--- src/rtl/robo_pkg.sv ---
// Shared types and helpers for the robot mission controller.
package robo_pkg;

  localparam logic [1:0] DIR_N = 2'b00;
  localparam logic [1:0] DIR_S = 2'b01;
  localparam logic [1:0] DIR_L = 2'b10;
  localparam logic [1:0] DIR_O = 2'b11;

  localparam int DEFAULT_BUDGET = 200;

  typedef enum logic [2:0] {
    ST_IDLE,
    ST_RUN,
    ST_ISSUE_FWD,
    ST_ISSUE_TURN,
    ST_ISSUE_REM,
    ST_STANDBY,
    ST_FAULT
  } robo_state_e;

  // A left turn cycles N -> O -> S -> L -> N.
  function automatic logic [1:0] turn_left(input logic [1:0] d);
    logic [1:0] r;
    case (d)
      DIR_N:   r = DIR_O;
      DIR_O:   r = DIR_S;
      DIR_S:   r = DIR_L;
      default: r = DIR_N;
    endcase
    return r;
  endfunction

endpackage

--- src/rtl/robo_pose_tracker.sv ---
// Row/column/orientation registers, next-pose update and map-boundary checks.
module robo_pose_tracker #(
  parameter int ROWS = 10,
  parameter int COLS = 20
) (
  input  logic       clock,
  input  logic       reset,
  input  logic       load,
  input  logic [3:0] init_row,
  input  logic [4:0] init_col,
  input  logic [1:0] init_dir,
  input  logic       step_fwd,
  input  logic       step_turn,
  output logic [3:0] row,
  output logic [4:0] col,
  output logic [1:0] dir,
  output logic       init_legal,
  output logic       fwd_off_map
);
  import robo_pkg::*;

  localparam logic [3:0] ROW_MAX = 4'(ROWS);
  localparam logic [4:0] COL_MAX = 5'(COLS);

  logic [3:0] row_q, row_d;
  logic [4:0] col_q, col_d;
  logic [1:0] dir_q, dir_d;

  always_comb begin
    init_legal = (init_row != 4'd0) && (init_row <= ROW_MAX) &&
                 (init_col != 5'd0) && (init_col <= COL_MAX);
    case (dir_q)
      DIR_N:   fwd_off_map = (row_q == 4'd1);
      DIR_S:   fwd_off_map = (row_q == ROW_MAX);
      DIR_L:   fwd_off_map = (col_q == COL_MAX);
      default: fwd_off_map = (col_q == 5'd1);
    endcase
  end

  always_comb begin
    row_d = row_q;
    col_d = col_q;
    dir_d = dir_q;
    if (load) begin
      row_d = init_row;
      col_d = init_col;
      dir_d = init_dir;
    end else if (step_fwd) begin
      case (dir_q)
        DIR_N:   row_d = row_q - 4'd1;
        DIR_S:   row_d = row_q + 4'd1;
        DIR_L:   col_d = col_q + 5'd1;
        default: col_d = col_q - 5'd1;
      endcase
    end else if (step_turn) begin
      dir_d = turn_left(dir_q);
    end
  end

  always_ff @(posedge clock) begin
    if (reset) begin
      row_q <= '0;
      col_q <= '0;
      dir_q <= '0;
    end else begin
      row_q <= row_d;
      col_q <= col_d;
      dir_q <= dir_d;
    end
  end

  assign row = row_q;
  assign col = col_q;
  assign dir = dir_q;

endmodule

--- src/rtl/robo_mission_ctrl.sv ---
// Mission sequencer: one command at a time from the decision core, handshaked
// actuator requests, move budget and debris-removal bookkeeping.
//
// state      | meaning
// IDLE       | after reset, waiting for start
// RUN        | cmd_ready high, waiting for a command
// ISSUE_FWD  | forward request held until act_ready
// ISSUE_TURN | turn request held until act_ready
// ISSUE_REM  | remove request per debris unit, one low cycle between units
// STANDBY    | budget exhausted, waiting for start
// FAULT      | illegal command or start, waiting for start
module robo_mission_ctrl #(
  parameter int ROWS           = 10,
  parameter int COLS           = 20,
  parameter int BUDGET_W       = 8,
  parameter int DEFAULT_BUDGET = robo_pkg::DEFAULT_BUDGET
) (
  input  logic                clock,
  input  logic                reset,
  input  logic                start,
  input  logic [3:0]          init_row,
  input  logic [4:0]          init_col,
  input  logic [1:0]          init_dir,
  input  logic [BUDGET_W-1:0] start_budget,
  input  logic                cmd_valid,
  input  logic                cmd_forward,
  input  logic                cmd_turn,
  input  logic                cmd_remove,
  output logic                cmd_ready,
  input  logic                barrier,
  input  logic [1:0]          debris_size,
  input  logic                act_ready,
  output logic                forward,
  output logic                turn,
  output logic                remove,
  output logic [3:0]          row,
  output logic [4:0]          col,
  output logic [1:0]          dir,
  output logic [BUDGET_W-1:0] moves_left,
  output logic [7:0]          removed_count,
  output logic                standby,
  output logic                fault
);
  import robo_pkg::*;

  robo_state_e         state_q, state_d;
  logic [BUDGET_W-1:0] moves_q, moves_d;
  logic [7:0]          removed_q, removed_d;
  logic [1:0]          units_q, units_d;
  logic                gap_q, gap_d;

  logic                pose_load, step_fwd, step_turn;
  logic                init_legal, fwd_off_map;
  logic                cmd_onehot;
  logic [BUDGET_W-1:0] moves_dec;
  logic [7:0]          removed_inc;

  robo_pose_tracker #(
    .ROWS (ROWS),
    .COLS (COLS)
  ) u_pose (
    .clock       (clock),
    .reset       (reset),
    .load        (pose_load),
    .init_row    (init_row),
    .init_col    (init_col),
    .init_dir    (init_dir),
    .step_fwd    (step_fwd),
    .step_turn   (step_turn),
    .row         (row),
    .col         (col),
    .dir         (dir),
    .init_legal  (init_legal),
    .fwd_off_map (fwd_off_map)
  );

  always_comb begin
    cmd_onehot  = ({cmd_forward, cmd_turn, cmd_remove} == 3'b100) ||
                  ({cmd_forward, cmd_turn, cmd_remove} == 3'b010) ||
                  ({cmd_forward, cmd_turn, cmd_remove} == 3'b001);
    moves_dec   = (moves_q == '0) ? moves_q : moves_q - BUDGET_W'(1);
    removed_inc = (removed_q == 8'hFF) ? removed_q : removed_q + 8'd1;
  end

  always_comb begin
    state_d   = state_q;
    moves_d   = moves_q;
    removed_d = removed_q;
    units_d   = units_q;
    gap_d     = gap_q;
    pose_load = 1'b0;
    step_fwd  = 1'b0;
    step_turn = 1'b0;
    cmd_ready = 1'b0;
    forward   = 1'b0;
    turn      = 1'b0;
    remove    = 1'b0;
    standby   = 1'b0;
    fault     = 1'b0;

    case (state_q)
      ST_IDLE, ST_STANDBY, ST_FAULT: begin
        standby = 1'b1;
        fault   = (state_q == ST_FAULT);
        if (start) begin
          if (init_legal) begin
            pose_load = 1'b1;
            moves_d   = (start_budget == '0) ? BUDGET_W'(DEFAULT_BUDGET) : start_budget;
            removed_d = '0;
            units_d   = '0;
            gap_d     = 1'b0;
            state_d   = ST_RUN;
          end else begin
            state_d   = ST_FAULT;
          end
        end
      end

      ST_RUN: begin
        cmd_ready = 1'b1;
        if (cmd_valid) begin
          if (!cmd_onehot) begin
            state_d = ST_FAULT;
          end else if (cmd_forward) begin
            state_d = (barrier || fwd_off_map) ? ST_FAULT : ST_ISSUE_FWD;
          end else if (cmd_turn) begin
            state_d = ST_ISSUE_TURN;
          end else if (!barrier || (debris_size == 2'd0)) begin
            state_d = ST_FAULT;
          end else begin
            units_d = debris_size;
            gap_d   = 1'b0;
            state_d = ST_ISSUE_REM;
          end
        end
      end

      ST_ISSUE_FWD: begin
        forward = 1'b1;
        if (act_ready) begin
          step_fwd = 1'b1;
          moves_d  = moves_dec;
          state_d  = (moves_dec == '0) ? ST_STANDBY : ST_RUN;
        end
      end

      ST_ISSUE_TURN: begin
        turn = 1'b1;
        if (act_ready) begin
          step_turn = 1'b1;
          moves_d   = moves_dec;
          state_d   = (moves_dec == '0) ? ST_STANDBY : ST_RUN;
        end
      end

      ST_ISSUE_REM: begin
        // gap_q is the mandatory low cycle between consecutive debris units
        if (gap_q) begin
          gap_d = 1'b0;
        end else begin
          remove = 1'b1;
          if (act_ready) begin
            moves_d   = moves_dec;
            units_d   = units_q - 2'd1;
            removed_d = removed_inc;
            if (moves_dec == '0) begin
              units_d = '0;
              state_d = ST_STANDBY;
            end else if (units_q != 2'd1) begin
              gap_d   = 1'b1;
            end else begin
              state_d = ST_RUN;
            end
          end
        end
      end

      default: state_d = ST_IDLE;
    endcase
  end

  always_ff @(posedge clock) begin
    if (reset) begin
      state_q   <= ST_IDLE;
      moves_q   <= '0;
      removed_q <= '0;
      units_q   <= '0;
      gap_q     <= 1'b0;
    end else begin
      state_q   <= state_d;
      moves_q   <= moves_d;
      removed_q <= removed_d;
      units_q   <= units_d;
      gap_q     <= gap_d;
    end
  end

  assign moves_left    = moves_q;
  assign removed_count = removed_q;

endmodule

--- config.mk ---
export PLATFORM = ihp-sg13g2
export DESIGN_NAME = robo_mission_ctrl
export DESIGN_NICKNAME = d
export VERILOG_FILES = /design/src/rtl/robo_pkg.sv /design/src/rtl/robo_pose_tracker.sv /design/src/rtl/robo_mission_ctrl.sv
export SDC_FILE = /design/constraint.sdc
export NUM_CORES = 1
export LEC_CHECK = 0
export ABC_AREA = 1
export BUFFER_PORTS_ARGS = -buffer_cell sg13g2_buf_2
export CORE_UTILIZATION = 60
export DETAILED_ROUTE_END_ITERATION = 6
export PLACE_DENSITY = 0.88
export SLEW_MARGIN = 40
export SYNTH_ARGS = -nofsm -noshare
export SYNTH_HDL_FRONTEND = slang
export SYNTH_SLANG_ARGS = --single-unit
--- constraint.sdc ---
create_clock -name clock -period 2 [get_ports clock]
set_clock_uncertainty 0.05 [all_clocks]
set_input_delay 0.2 -clock clock [delete_from_list [all_inputs] [get_ports clock]]
set_output_delay 0.2 -clock clock [all_outputs]
set_load 0.1 [all_outputs]
==> results of run 1 <==
area by class of cell:
type                            instances  area share
Clock buffer                            9      0.0239
Clock inverter                          7     0.00696
Inverter                               40      0.0424
Multi-Input combinational cell        295       0.473
Sequential cell                        33       0.295
Tie cell                               33      0.0437
Timing Repair Buffer                   71       0.115
sequential cells by signal (all words and copies together), names as in the netlist:
name / count
moves_left: 8
removed_count: 8
u_pose.col: 5
u_pose.row: 4
state_q: 3
u_pose.dir: 2
units_q: 2
gap_q: 1
power by group through the flow:
stage / Clock, mW / Sequential, mW / Combinational (mW)
floorplan: 0 / 1.65 / 1.19
global placement: 0 / 1.24 / 1.97
detailed placement: 0 / 1.25 / 2.01
CTS: 0.349 / 1.24 / 2.02
global route: 0.373 / 1.26 / 2.21
finish: 0.341 / 1.24 / 2.03
critical path, stage by stage (launching register included):
cell and delay, ns:
dfrbpq_1 0.24, inv_1 0.14, nor2_2 0.18, nor2_1 0.10
inv_1 0.06, nand2_1 0.06, o21ai_1 0.05, nand3_1 0.35
inv_4 0.06, buf_1 0.17, nand2_1 0.09, a21oi_1 0.08
worst paths after layout:
check | startpoint | end | slack, ns | depth (start not counted)
setup / recovery | state_q[2]$_SDFFE_PP0P_ | moves_left[5]$_SDFFE_PP0P_ | 0.23 | 11
hold reg to reg | removed_count[3]$_SDFFE_PP0P_ | removed_count[3]$_SDFFE_PP0P_ | 0.25 | 2
setup reg to reg | state_q[2]$_SDFFE_PP0P_ | moves_left[5]$_SDFFE_PP0P_ | 0.23 | 11
hold / removal | reset | gap_q$_SDFFE_PP0P_ | 0.12 | 2
logic make-up (layout without fill, tap and decap cells):
logic type,Yosys count,after routing,share of synthesized area
AOI/OAI and AO/OA,67,67,0.139
xor gates and xnor gates,15,15,0.0484
buffers and inverters,46,127,0.0633
DFF,33,33,0.359
other,1,33,0.00161
and+or+nand+nor,213,213,0.388
placed cells by master (no fill, tap or decap):
cell / n
tiehi: 33
nor2_1: 69
a21oi_2: 1
xnor2_1: 13
nand2_1: 67
a22oi_1: 3
nor2_2: 3
nor2b_1: 15
nand2_2: 8
nand4_1: 1
nor3_1: 14
dfrbpq_1: 33
and2_1: 3
nand2b_1: 3
nor4_1: 3
inv_2: 5
a21oi_1: 31
xor2_1: 2
nand3b_1: 3
or2_1: 2
a21o_1: 1
nand3_1: 16
buf_1: 9
nor2b_2: 6
inv_4: 1
o21ai_1: 30
a221oi_1: 1
buf_2: 62
buf_4: 9
inv_1: 41
stage by stage:
stage / instances / setup WS [ns]
4_1_cts: 488 / 0.246
2_1_floorplan: 407 / 0.105
3_3_place_gp: 472 / 0.391
6_report: 488 / 0.233
3_5_place_dp: 472 / 0.275
5_1_grt: 488 / 0.0510
metal layers:
layer | share of wire | global-route usage | vias to the layer above
Metal5 | 0.0063 | 0 | -
Metal4 | 0.031 | 0 | 4
Metal3 | 0.43 | 0.139 | 60
Metal2 | 0.53 | 0.235 | 1143
Metal1 | - | - | 1428
==> impl_metrics.py, run 1 <==
metrics = {
    "outcome": {
        "status": "finished clean",
    },
    "sta": {
        "maxSlewHeadroom": 0.845,
        "setup_violations": 0,
        "finalSetupTns_ns": 0,
        "drv_fanout": 0,
        "tightest_slew_ns": 0.388,
        "holdWs_ns": 0.117,
        "period_minus_slack_ns": 1.77,
        "clock.fmax_mhz": 566,
        "rsz0062_at_grt": "no",
        "finalCritPeriodShare": 0.883,
        "slew_viol_final": 0,
        "hold_viol": 0,
    },
    "yosys": {
        "synth_commonest_cells": "69 x nor2_1, 67 x nand2_1, 34 x inv_1, 33 x dfrbpq_1, 31 x a21oi_1",
        "synthTopCellsByArea": "dfrbpq_1 36%, nor2_1 11%, nand2_1 11%, a21oi_1 6.3%, o21ai_1 6.0%",
        "ys_ff_latch": 33,
        "synth_most_common_cell": "nor2_1",
        "synth.distinct_cells": 30,
        "synth_area_um2": 4500,
        "netlist.area_leader.share": 0.359,
        "syn_avg_cell_area_um2": 12.0,
        "synth_cells": 375,
        "yosysSeqAreaShare": 0.359,
        "ys.flop_type": "dfrbpq_1",
        "yosysWarnings": 1,
        "synth_top_area_cell": "dfrbpq_1",
    },
    "critical_path": {
        "end_kind": "flop",
        "start_kind": "flop",
        "critical_path.max_fanout": 8,
        "worstSetupPathType": "reg2reg",
        "required_ns": 2.04,
        "worstPathArrival_ns": 1.81,
    },
    "floorplanning": {
        "tapCellCount": 0,
        "rows": 22,
        "io_pins": 63,
        "core_area_um2": 7150,
        "dieHeight_um": 122,
        "die-area_um2": 14800,
        "die_w_um": 122,
        "initial_core_util": 0.630,
    },
    "clock_tree": {
        "numCtsBuffers": 9,
        "cts_buffer_depth": 2,
        "cts-hold-fix-buffers": 0,
        "root_buffer": "buf_4",
        "clock-sinks": 33,
        "clock_latency_ns": 0.22,
        "postCtsSetupRepairBufs": 0,
        "clkTransAtPathRegs_ns": 0.04,
        "htree_levels": 3,
        "tritoncts": "built",
        "cts_resized": 0,
    },
    "drt": {
        "metal2_length_mm": 4.98,
        "first_pass_iters": 4,
        "wl_metal3_mm": 4.03,
        "drc": 0,
        "drtAntennaViolNets": 0,
        "metal4_length_um": 291,
        "wl_per_cell_um": 19.2,
        "post_drt_via_cell_ratio": 5.40,
        "drt_wl_total_mm": 9.37,
        "vias": 2635,
        "drt_iter0_drc": 159,
    },
    "place": {
        "io_buffers": 62,
        "globalplace.congestion": 0.515,
        "dpl_cell_area_um2": 5310,
        "hpwl_mm": 7.71,
    },
    "finish": {
        "fin_util": 0.766,
        "diodes": 0,
        "drive_above_1_share": 0.195,
        "multiInputGateArea_um2": 2590,
        "seq_area_um2": 1620,
        "final_cell_area_um2": 5480,
        "area_growth_pct": 21.7,
        "finalNetCount": 513,
        "fillers": 374,
    },
    "flow_run": {
        "drv_cap": 0,
    },
    "pwr": {
        "power.density_nw_per_um2": 659,
        "seq_power_share": 0.343,
        "p_sw_frac": 0.476,
        "p_leak_nw": 127,
        "total_power_mw": 3.61,
        "clkPwrFrac": 0.094,
        "p_int_mw": 1.89,
        "irDropWorstVdd_v": 0.00775,
        "p_sw_mw": 1.72,
        "power_frac_comb": 0.562,
    },
    "global_routing": {
        "grt_first_pass_wirelength_mm": 15.0,
        "grt-ovfl-total": 0,
        "antenna_found_initial": 0,
        "grt_usage": 0.0907,
        "grt_start_max_net_pins": 9,
        "grt_pass1_vias": 2572,
    },
    "min_path": {
        "hp-class": "in2reg",
    },
}
Note: power is estimated with default switching activity, not from simulation.
==> run 2, diff against run 1 <==
--- a/config.mk
+++ b/config.mk
@@ -7,9 +7,9 @@
 export LEC_CHECK = 0
 export ABC_AREA = 1
 export BUFFER_PORTS_ARGS = -buffer_cell sg13g2_buf_2
-export CORE_UTILIZATION = 60
+export CORE_UTILIZATION = 51
 export DETAILED_ROUTE_END_ITERATION = 6
-export PLACE_DENSITY = 0.88
+export PLACE_DENSITY = 0.76
 export SLEW_MARGIN = 40
 export SYNTH_ARGS = -nofsm -noshare
 export SYNTH_HDL_FRONTEND = slang
==> run 2 against run 1 <==
Critical path depth did not move. Final area did not move. Combinational power barely moved. Clock power barely moved. Wire length rose by 1.1%. Register-to-register slack improved by 0.02 ns. Via count fell by 2.3%. Largest power group unchanged. Global-route usage fell by 0.73 points. Count of clock-buffer cells in the layout did not move. Final cell count did not move. Worst setup slack improved by 0.019 ns. Non-clock buffer count did not move.
==> impl_metrics.py, run 2 (synthesis gave the netlist of run 1 again) <==
metrics = {
    "outcome": {
        "status": "finished clean",
    },
    "sta": {
        "drv_fanout": 0,
        "maxSlewHeadroom": 0.849,
        "rsz0062_at_grt": "no",
        "setup_violations": 0,
        "finalSetupTns_ns": 0,
        "hold_viol": 0,
        "clock.fmax_mhz": 572,
        "finalCritPeriodShare": 0.874,
        "holdWs_ns": 0.103,
        "period_minus_slack_ns": 1.75,
        "tightest_slew_ns": 0.379,
        "slew_viol_final": 0,
    },
    "critical_path": {
        "end_kind": "flop",
        "start_kind": "flop",
        "worstSetupPathType": "reg2reg",
        "critical_path.max_fanout": 8,
        "required_ns": 2.04,
        "worstPathArrival_ns": 1.79,
    },
    "finish": {
        "finalNetCount": 513,
        "drive_above_1_share": 0.195,
        "final_common_cell": "nor2_1",
        "layout_common_cells": "69 x nor2_1, 67 x nand2_1, 62 x buf_2, 41 x inv_1",
        "diodes": 0,
        "area_growth_pct": 21.7,
        "final_cell_area_um2": 5480,
    },
    "clock_tree": {
        "numCtsBuffers": 9,
        "root_buffer": "buf_4",
        "cts_buffer_depth": 2,
        "tritoncts": "built",
        "clock-sinks": 33,
        "cts_resized": 0,
        "htree_levels": 3,
        "clock_latency_ns": 0.22,
        "clkTransAtPathRegs_ns": 0.04,
        "postCtsSetupRepairBufs": 0,
        "cts-hold-fix-buffers": 0,
    },
    "drt": {
        "wl_per_cell_um": 19.4,
        "drtAntennaViolNets": 0,
        "drc": 0,
        "drt_wl_total_mm": 9.47,
        "vias": 2575,
        "drt_iter0_drc": 163,
        "post_drt_via_cell_ratio": 5.28,
        "first_pass_iters": 4,
    },
    "global_routing": {
        "grt-ovfl-total": 0,
        "grt_busiest_layer": "Metal2",
        "gr-usage-metal3": 0.137,
        "grt_pass1_vias": 2725,
        "antenna_found_initial": 0,
        "grt_start_max_net_pins": 9,
        "grt_first_pass_wirelength_mm": 15.7,
        "use_metal4": 0,
        "global_route.usage.metal2": 0.204,
        "grt_usage": 0.0833,
    },
    "floorplanning": {
        "core_area_um2": 8490,
        "die-area_um2": 16600,
        "initial_core_util": 0.530,
        "tapCellCount": 0,
        "io_pins": 63,
        "rows": 24,
        "dieHeight_um": 129,
        "die_w_um": 129,
    },
    "pwr": {
        "p_sw_mw": 1.71,
        "irDropWorstVdd_v": 0.00861,
        "p_leak_nw": 205,
        "power.density_nw_per_um2": 658,
        "p_int_mw": 1.89,
        "p_sw_frac": 0.475,
        "power_frac_comb": 0.562,
        "clkPwrFrac": 0.094,
        "seq_power_share": 0.344,
    },
    "place": {
        "hpwl_mm": 7.88,
        "io_buffers": 62,
        "globalplace.congestion": 0.506,
        "dpl_cell_area_um2": 5310,
    },
    "flow_run": {
        "drv_cap": 0,
    },
    "min_path": {
        "hp-class": "in2reg",
    },
}
[run 2: cell counts in the layout (fill, tap and decap cells not counted)]
No cell type changed its count.
[run 2: power groups by stage]
stage / combinational, mW / sequential [mW] / clock (mW)
after detailed placement: 2.01 / 1.25 / 0
after global placement: 1.97 / 1.25 / 0
after floorplan: 1.19 / 1.65 / 0
after global routing: 2.21 / 1.26 / 0.378
after CTS: 2.02 / 1.24 / 0.349
final: 2.02 / 1.24 / 0.338
[run 2: metal layers]
metal | up-vias | wire, um
Metal1 | 1419 | -
Metal2 | 1121 | 4920
Metal3 | 35 | 4380
Metal4 | 0 | 179
Metal5 | - | 0
[run 2: path summary, 6_finish.rpt]
check                                      from                            end  slack (ns)  cells past startpoint
setup / recovery        state_q[2]$_SDFFE_PP0P_     moves_left[6]$_SDFFE_PP0P_        0.25                     11
setup reg to reg        state_q[2]$_SDFFE_PP0P_     moves_left[6]$_SDFFE_PP0P_        0.25                     11
hold reg to reg   removed_count[3]$_SDFFE_PP0P_  removed_count[3]$_SDFFE_PP0P_        0.25                      2
hold / removal                            reset             gap_q$_SDFFE_PP0P_        0.10                      2
[run 2: worst max-delay path: stages, from the launching register on]
cell and delay, ns:
dfrbpq_1 0.24, inv_1 0.14, nor2_2 0.17, nor2_1 0.11, inv_1 0.06, nand2_1 0.05
o21ai_1 0.04, nand3_1 0.34, inv_4 0.06, buf_1 0.19, o21ai_1 0.08, a21oi_1 0.07
[run 2: stage by stage]
stage / util / setup slack [ns] / std cells / total power, mW
3_3_place_gp: 0.625 / 0.402 / 472 / 3.22
4_1_cts: 0.645 / 0.286 / 488 / 3.61
6_report: 0.645 / 0.252 / 488 / 3.60
2_1_floorplan: - / 0.105 / 407 / 2.84
5_1_grt: 0.645 / 0.0826 / 488 / 3.85
3_5_place_dp: 0.625 / 0.307 / 472 / 3.26
[run 2: area by class of cell]
| class | count | area (um^2) |
|---|---|---|
| Clock buffer | 9 | 131 |
| Clock inverter | 7 | 38.1 |
| Fill cell | 506 | 3020 |
| Inverter | 40 | 232 |
| Multi-Input combinational cell | 295 | 2590 |
| Sequential cell | 33 | 1620 |
| Tie cell | 33 | 240 |
| Timing Repair Buffer | 71 | 628 |
==> run 3, diff against run 2 <==
--- a/config.mk
+++ b/config.mk
@@ -9,7 +9,7 @@
 export BUFFER_PORTS_ARGS = -buffer_cell sg13g2_buf_2
 export CORE_UTILIZATION = 51
 export DETAILED_ROUTE_END_ITERATION = 6
-export PLACE_DENSITY = 0.76
+export PLACE_DENSITY = 0.75
 export SLEW_MARGIN = 40
 export SYNTH_ARGS = -nofsm -noshare
 export SYNTH_HDL_FRONTEND = slang
==> constraint.sdc (replaced) <==
create_clock -name clock -period 2.2 [get_ports clock]
set_clock_uncertainty 0.05 [all_clocks]
set_input_delay 0.22 -clock clock [delete_from_list [all_inputs] [get_ports clock]]
set_output_delay 0.22 -clock clock [all_outputs]
set_load 0.1 [all_outputs]
==> run 3 against run 2 <==
Final area did not move. Maximum frequency grew 7.5%. Worst setup slack better by 0.32 ns. Largest cell class unchanged. Register-to-register slack better by 0.32 ns. Global-route usage hardly changed. Non-clock buffer count stayed put. Wire length up 0.90%.
==> impl_metrics.py, run 3 (synthesis gave the netlist of run 1 again) <==
metrics = {
    "pwr": {
        "power.density_nw_per_um2": 597,
        "p_leak_nw": 207,
        "irDropWorstVdd_v": 0.00862,
    },
    "drt": {
        "wl_per_cell_um": 19.6,
        "metal2_length_mm": 5.00,
        "first_pass_iters": 4,
        "wl_metal3_mm": 4.39,
        "drc": 0,
        "metal4_length_um": 175,
        "vias": 2613,
        "drt_wl_total_mm": 9.56,
        "post_drt_via_cell_ratio": 5.35,
        "drt_iter0_drc": 109,
        "routed.top_layer": "Metal4",
        "drtAntennaViolNets": 0,
    },
    "floorplanning": {
        "core_area_um2": 8490,
        "dieHeight_um": 129,
        "tapCellCount": 0,
        "die-area_um2": 16600,
        "die_w_um": 129,
        "rows": 24,
        "initial_core_util": 0.530,
        "io_pins": 63,
    },
    "global_routing": {
        "grt_usage": 0.0830,
        "grt_pass1_vias": 2674,
        "grt_first_pass_wirelength_mm": 15.5,
        "grt_start_max_net_pins": 9,
        "antenna_found_initial": 0,
        "grt-ovfl-total": 0,
    },
    "sta": {
        "setup_violations": 0,
        "clock.fmax_mhz": 615,
        "slew_viol_final": 0,
        "hold_viol": 0,
        "rsz0062_at_grt": "no",
        "drv_fanout": 0,
        "tightest_slew_ns": 0.356,
        "maxSlewHeadroom": 0.858,
        "period_minus_slack_ns": 1.63,
        "layout_setup_ws_ns": 0.574,
        "finalCritPeriodShare": 0.739,
        "finalSetupTns_ns": 0,
    },
    "clock_tree": {
        "clkTransAtPathRegs_ns": 0.04,
        "clock-sinks": 33,
        "root_buffer": "buf_4",
        "postCtsSetupRepairBufs": 0,
        "clock_latency_ns": 0.23,
        "tritoncts": "built",
        "htree_levels": 3,
        "cts_buffer_depth": 2,
        "cts-hold-fix-buffers": 0,
        "cts_resized": 0,
        "numCtsBuffers": 9,
    },
    "place": {
        "hpwl_mm": 7.96,
        "globalplace.congestion": 0.514,
        "dp_slack_ns": 0.584,
        "io_buffers": 62,
    },
    "critical_path": {
        "critical_path.max_fanout": 8,
        "worstPathArrival_ns": 1.69,
        "start_kind": "flop",
        "required_ns": 2.27,
        "worstSetupPathType": "reg2reg",
        "end_kind": "flop",
    },
    "finish": {
        "drive_above_1_share": 0.195,
        "area_growth_pct": 21.7,
        "layout_common_cells": "69 x nor2_1, 67 x nand2_1, 62 x buf_2, 41 x inv_1",
        "diodes": 0,
        "final_common_cell": "nor2_1",
        "finalNetCount": 513,
    },
    "flow_run": {
        "drv_cap": 0,
    },
    "min_path": {
        "hp-class": "in2reg",
    },
    "outcome": {
        "status": "finished clean",
    },
}
==> run 3: final cells by class <==
| class | instances | area [um^2] |
|---|---|---|
| fill | 485 | 3020 |
| multi-input combinational | 295 | 2590 |
| sequential | 33 | 1620 |
| timing repair buffer | 71 | 628 |
| tie | 33 | 240 |
| inverter | 40 | 232 |
| clock buffer | 9 | 131 |
| clock inverter | 7 | 38.1 |
==> run 3: routing by layer <==
layer	GRT usage	vias up
Metal1	-	1421
Metal2	0.203	1148
Metal3	0.137	44
Metal4	0	0
Metal5	0	-
==> run 3: where the power goes <==
part	switching (mW)	internal [mW]	total (mW)
logic	1.29	0.537	1.83
registers	0.110	1.02	1.13
clock network	0.150	0.159	0.309
==> run 3: worst paths after layout <==
kind | start | to | slack [ns] | cells past startpoint
hold reg to reg | removed_count[2]$_SDFFE_PP0P_ | removed_count[2]$_SDFFE_PP0P_ | 0.26 | 2
hold / removal | init_dir[1] | u_pose.dir[1]$_SDFFE_PP0P_ | 0.15 | 3
setup / recovery | state_q[2]$_SDFFE_PP0P_ | moves_left[2]$_SDFFE_PP0P_ | 0.57 | 11
setup reg to reg | state_q[2]$_SDFFE_PP0P_ | moves_left[2]$_SDFFE_PP0P_ | 0.57 | 11
==> run 3: critical path, stage by stage (launching register included) <==
cell and delay [ns]:
dfrbpq_1 0.25, inv_1 0.14, nor2_2 0.16, nor2_1 0.09
inv_1 0.05, nand2_1 0.05, o21ai_1 0.04, nand3_1 0.32
inv_4 0.08, buf_1 0.13, o21ai_1 0.07, and2_1 0.08
==> run 3: metrics by stage <==
stage                     utilization  hold slack [ns]  power [mW]  instances  cell area [um^2]
after global routing            0.645            0.139        3.50        488              5480
after global placement          0.625            0.240        2.94        472              5310
final                           0.645            0.153        3.27        488              5480
after detailed placement        0.625            0.249        2.96        472              5310
after floorplan                     -            0.253        2.59        407              4730
after CTS                       0.645            0.138        3.28        488              5480
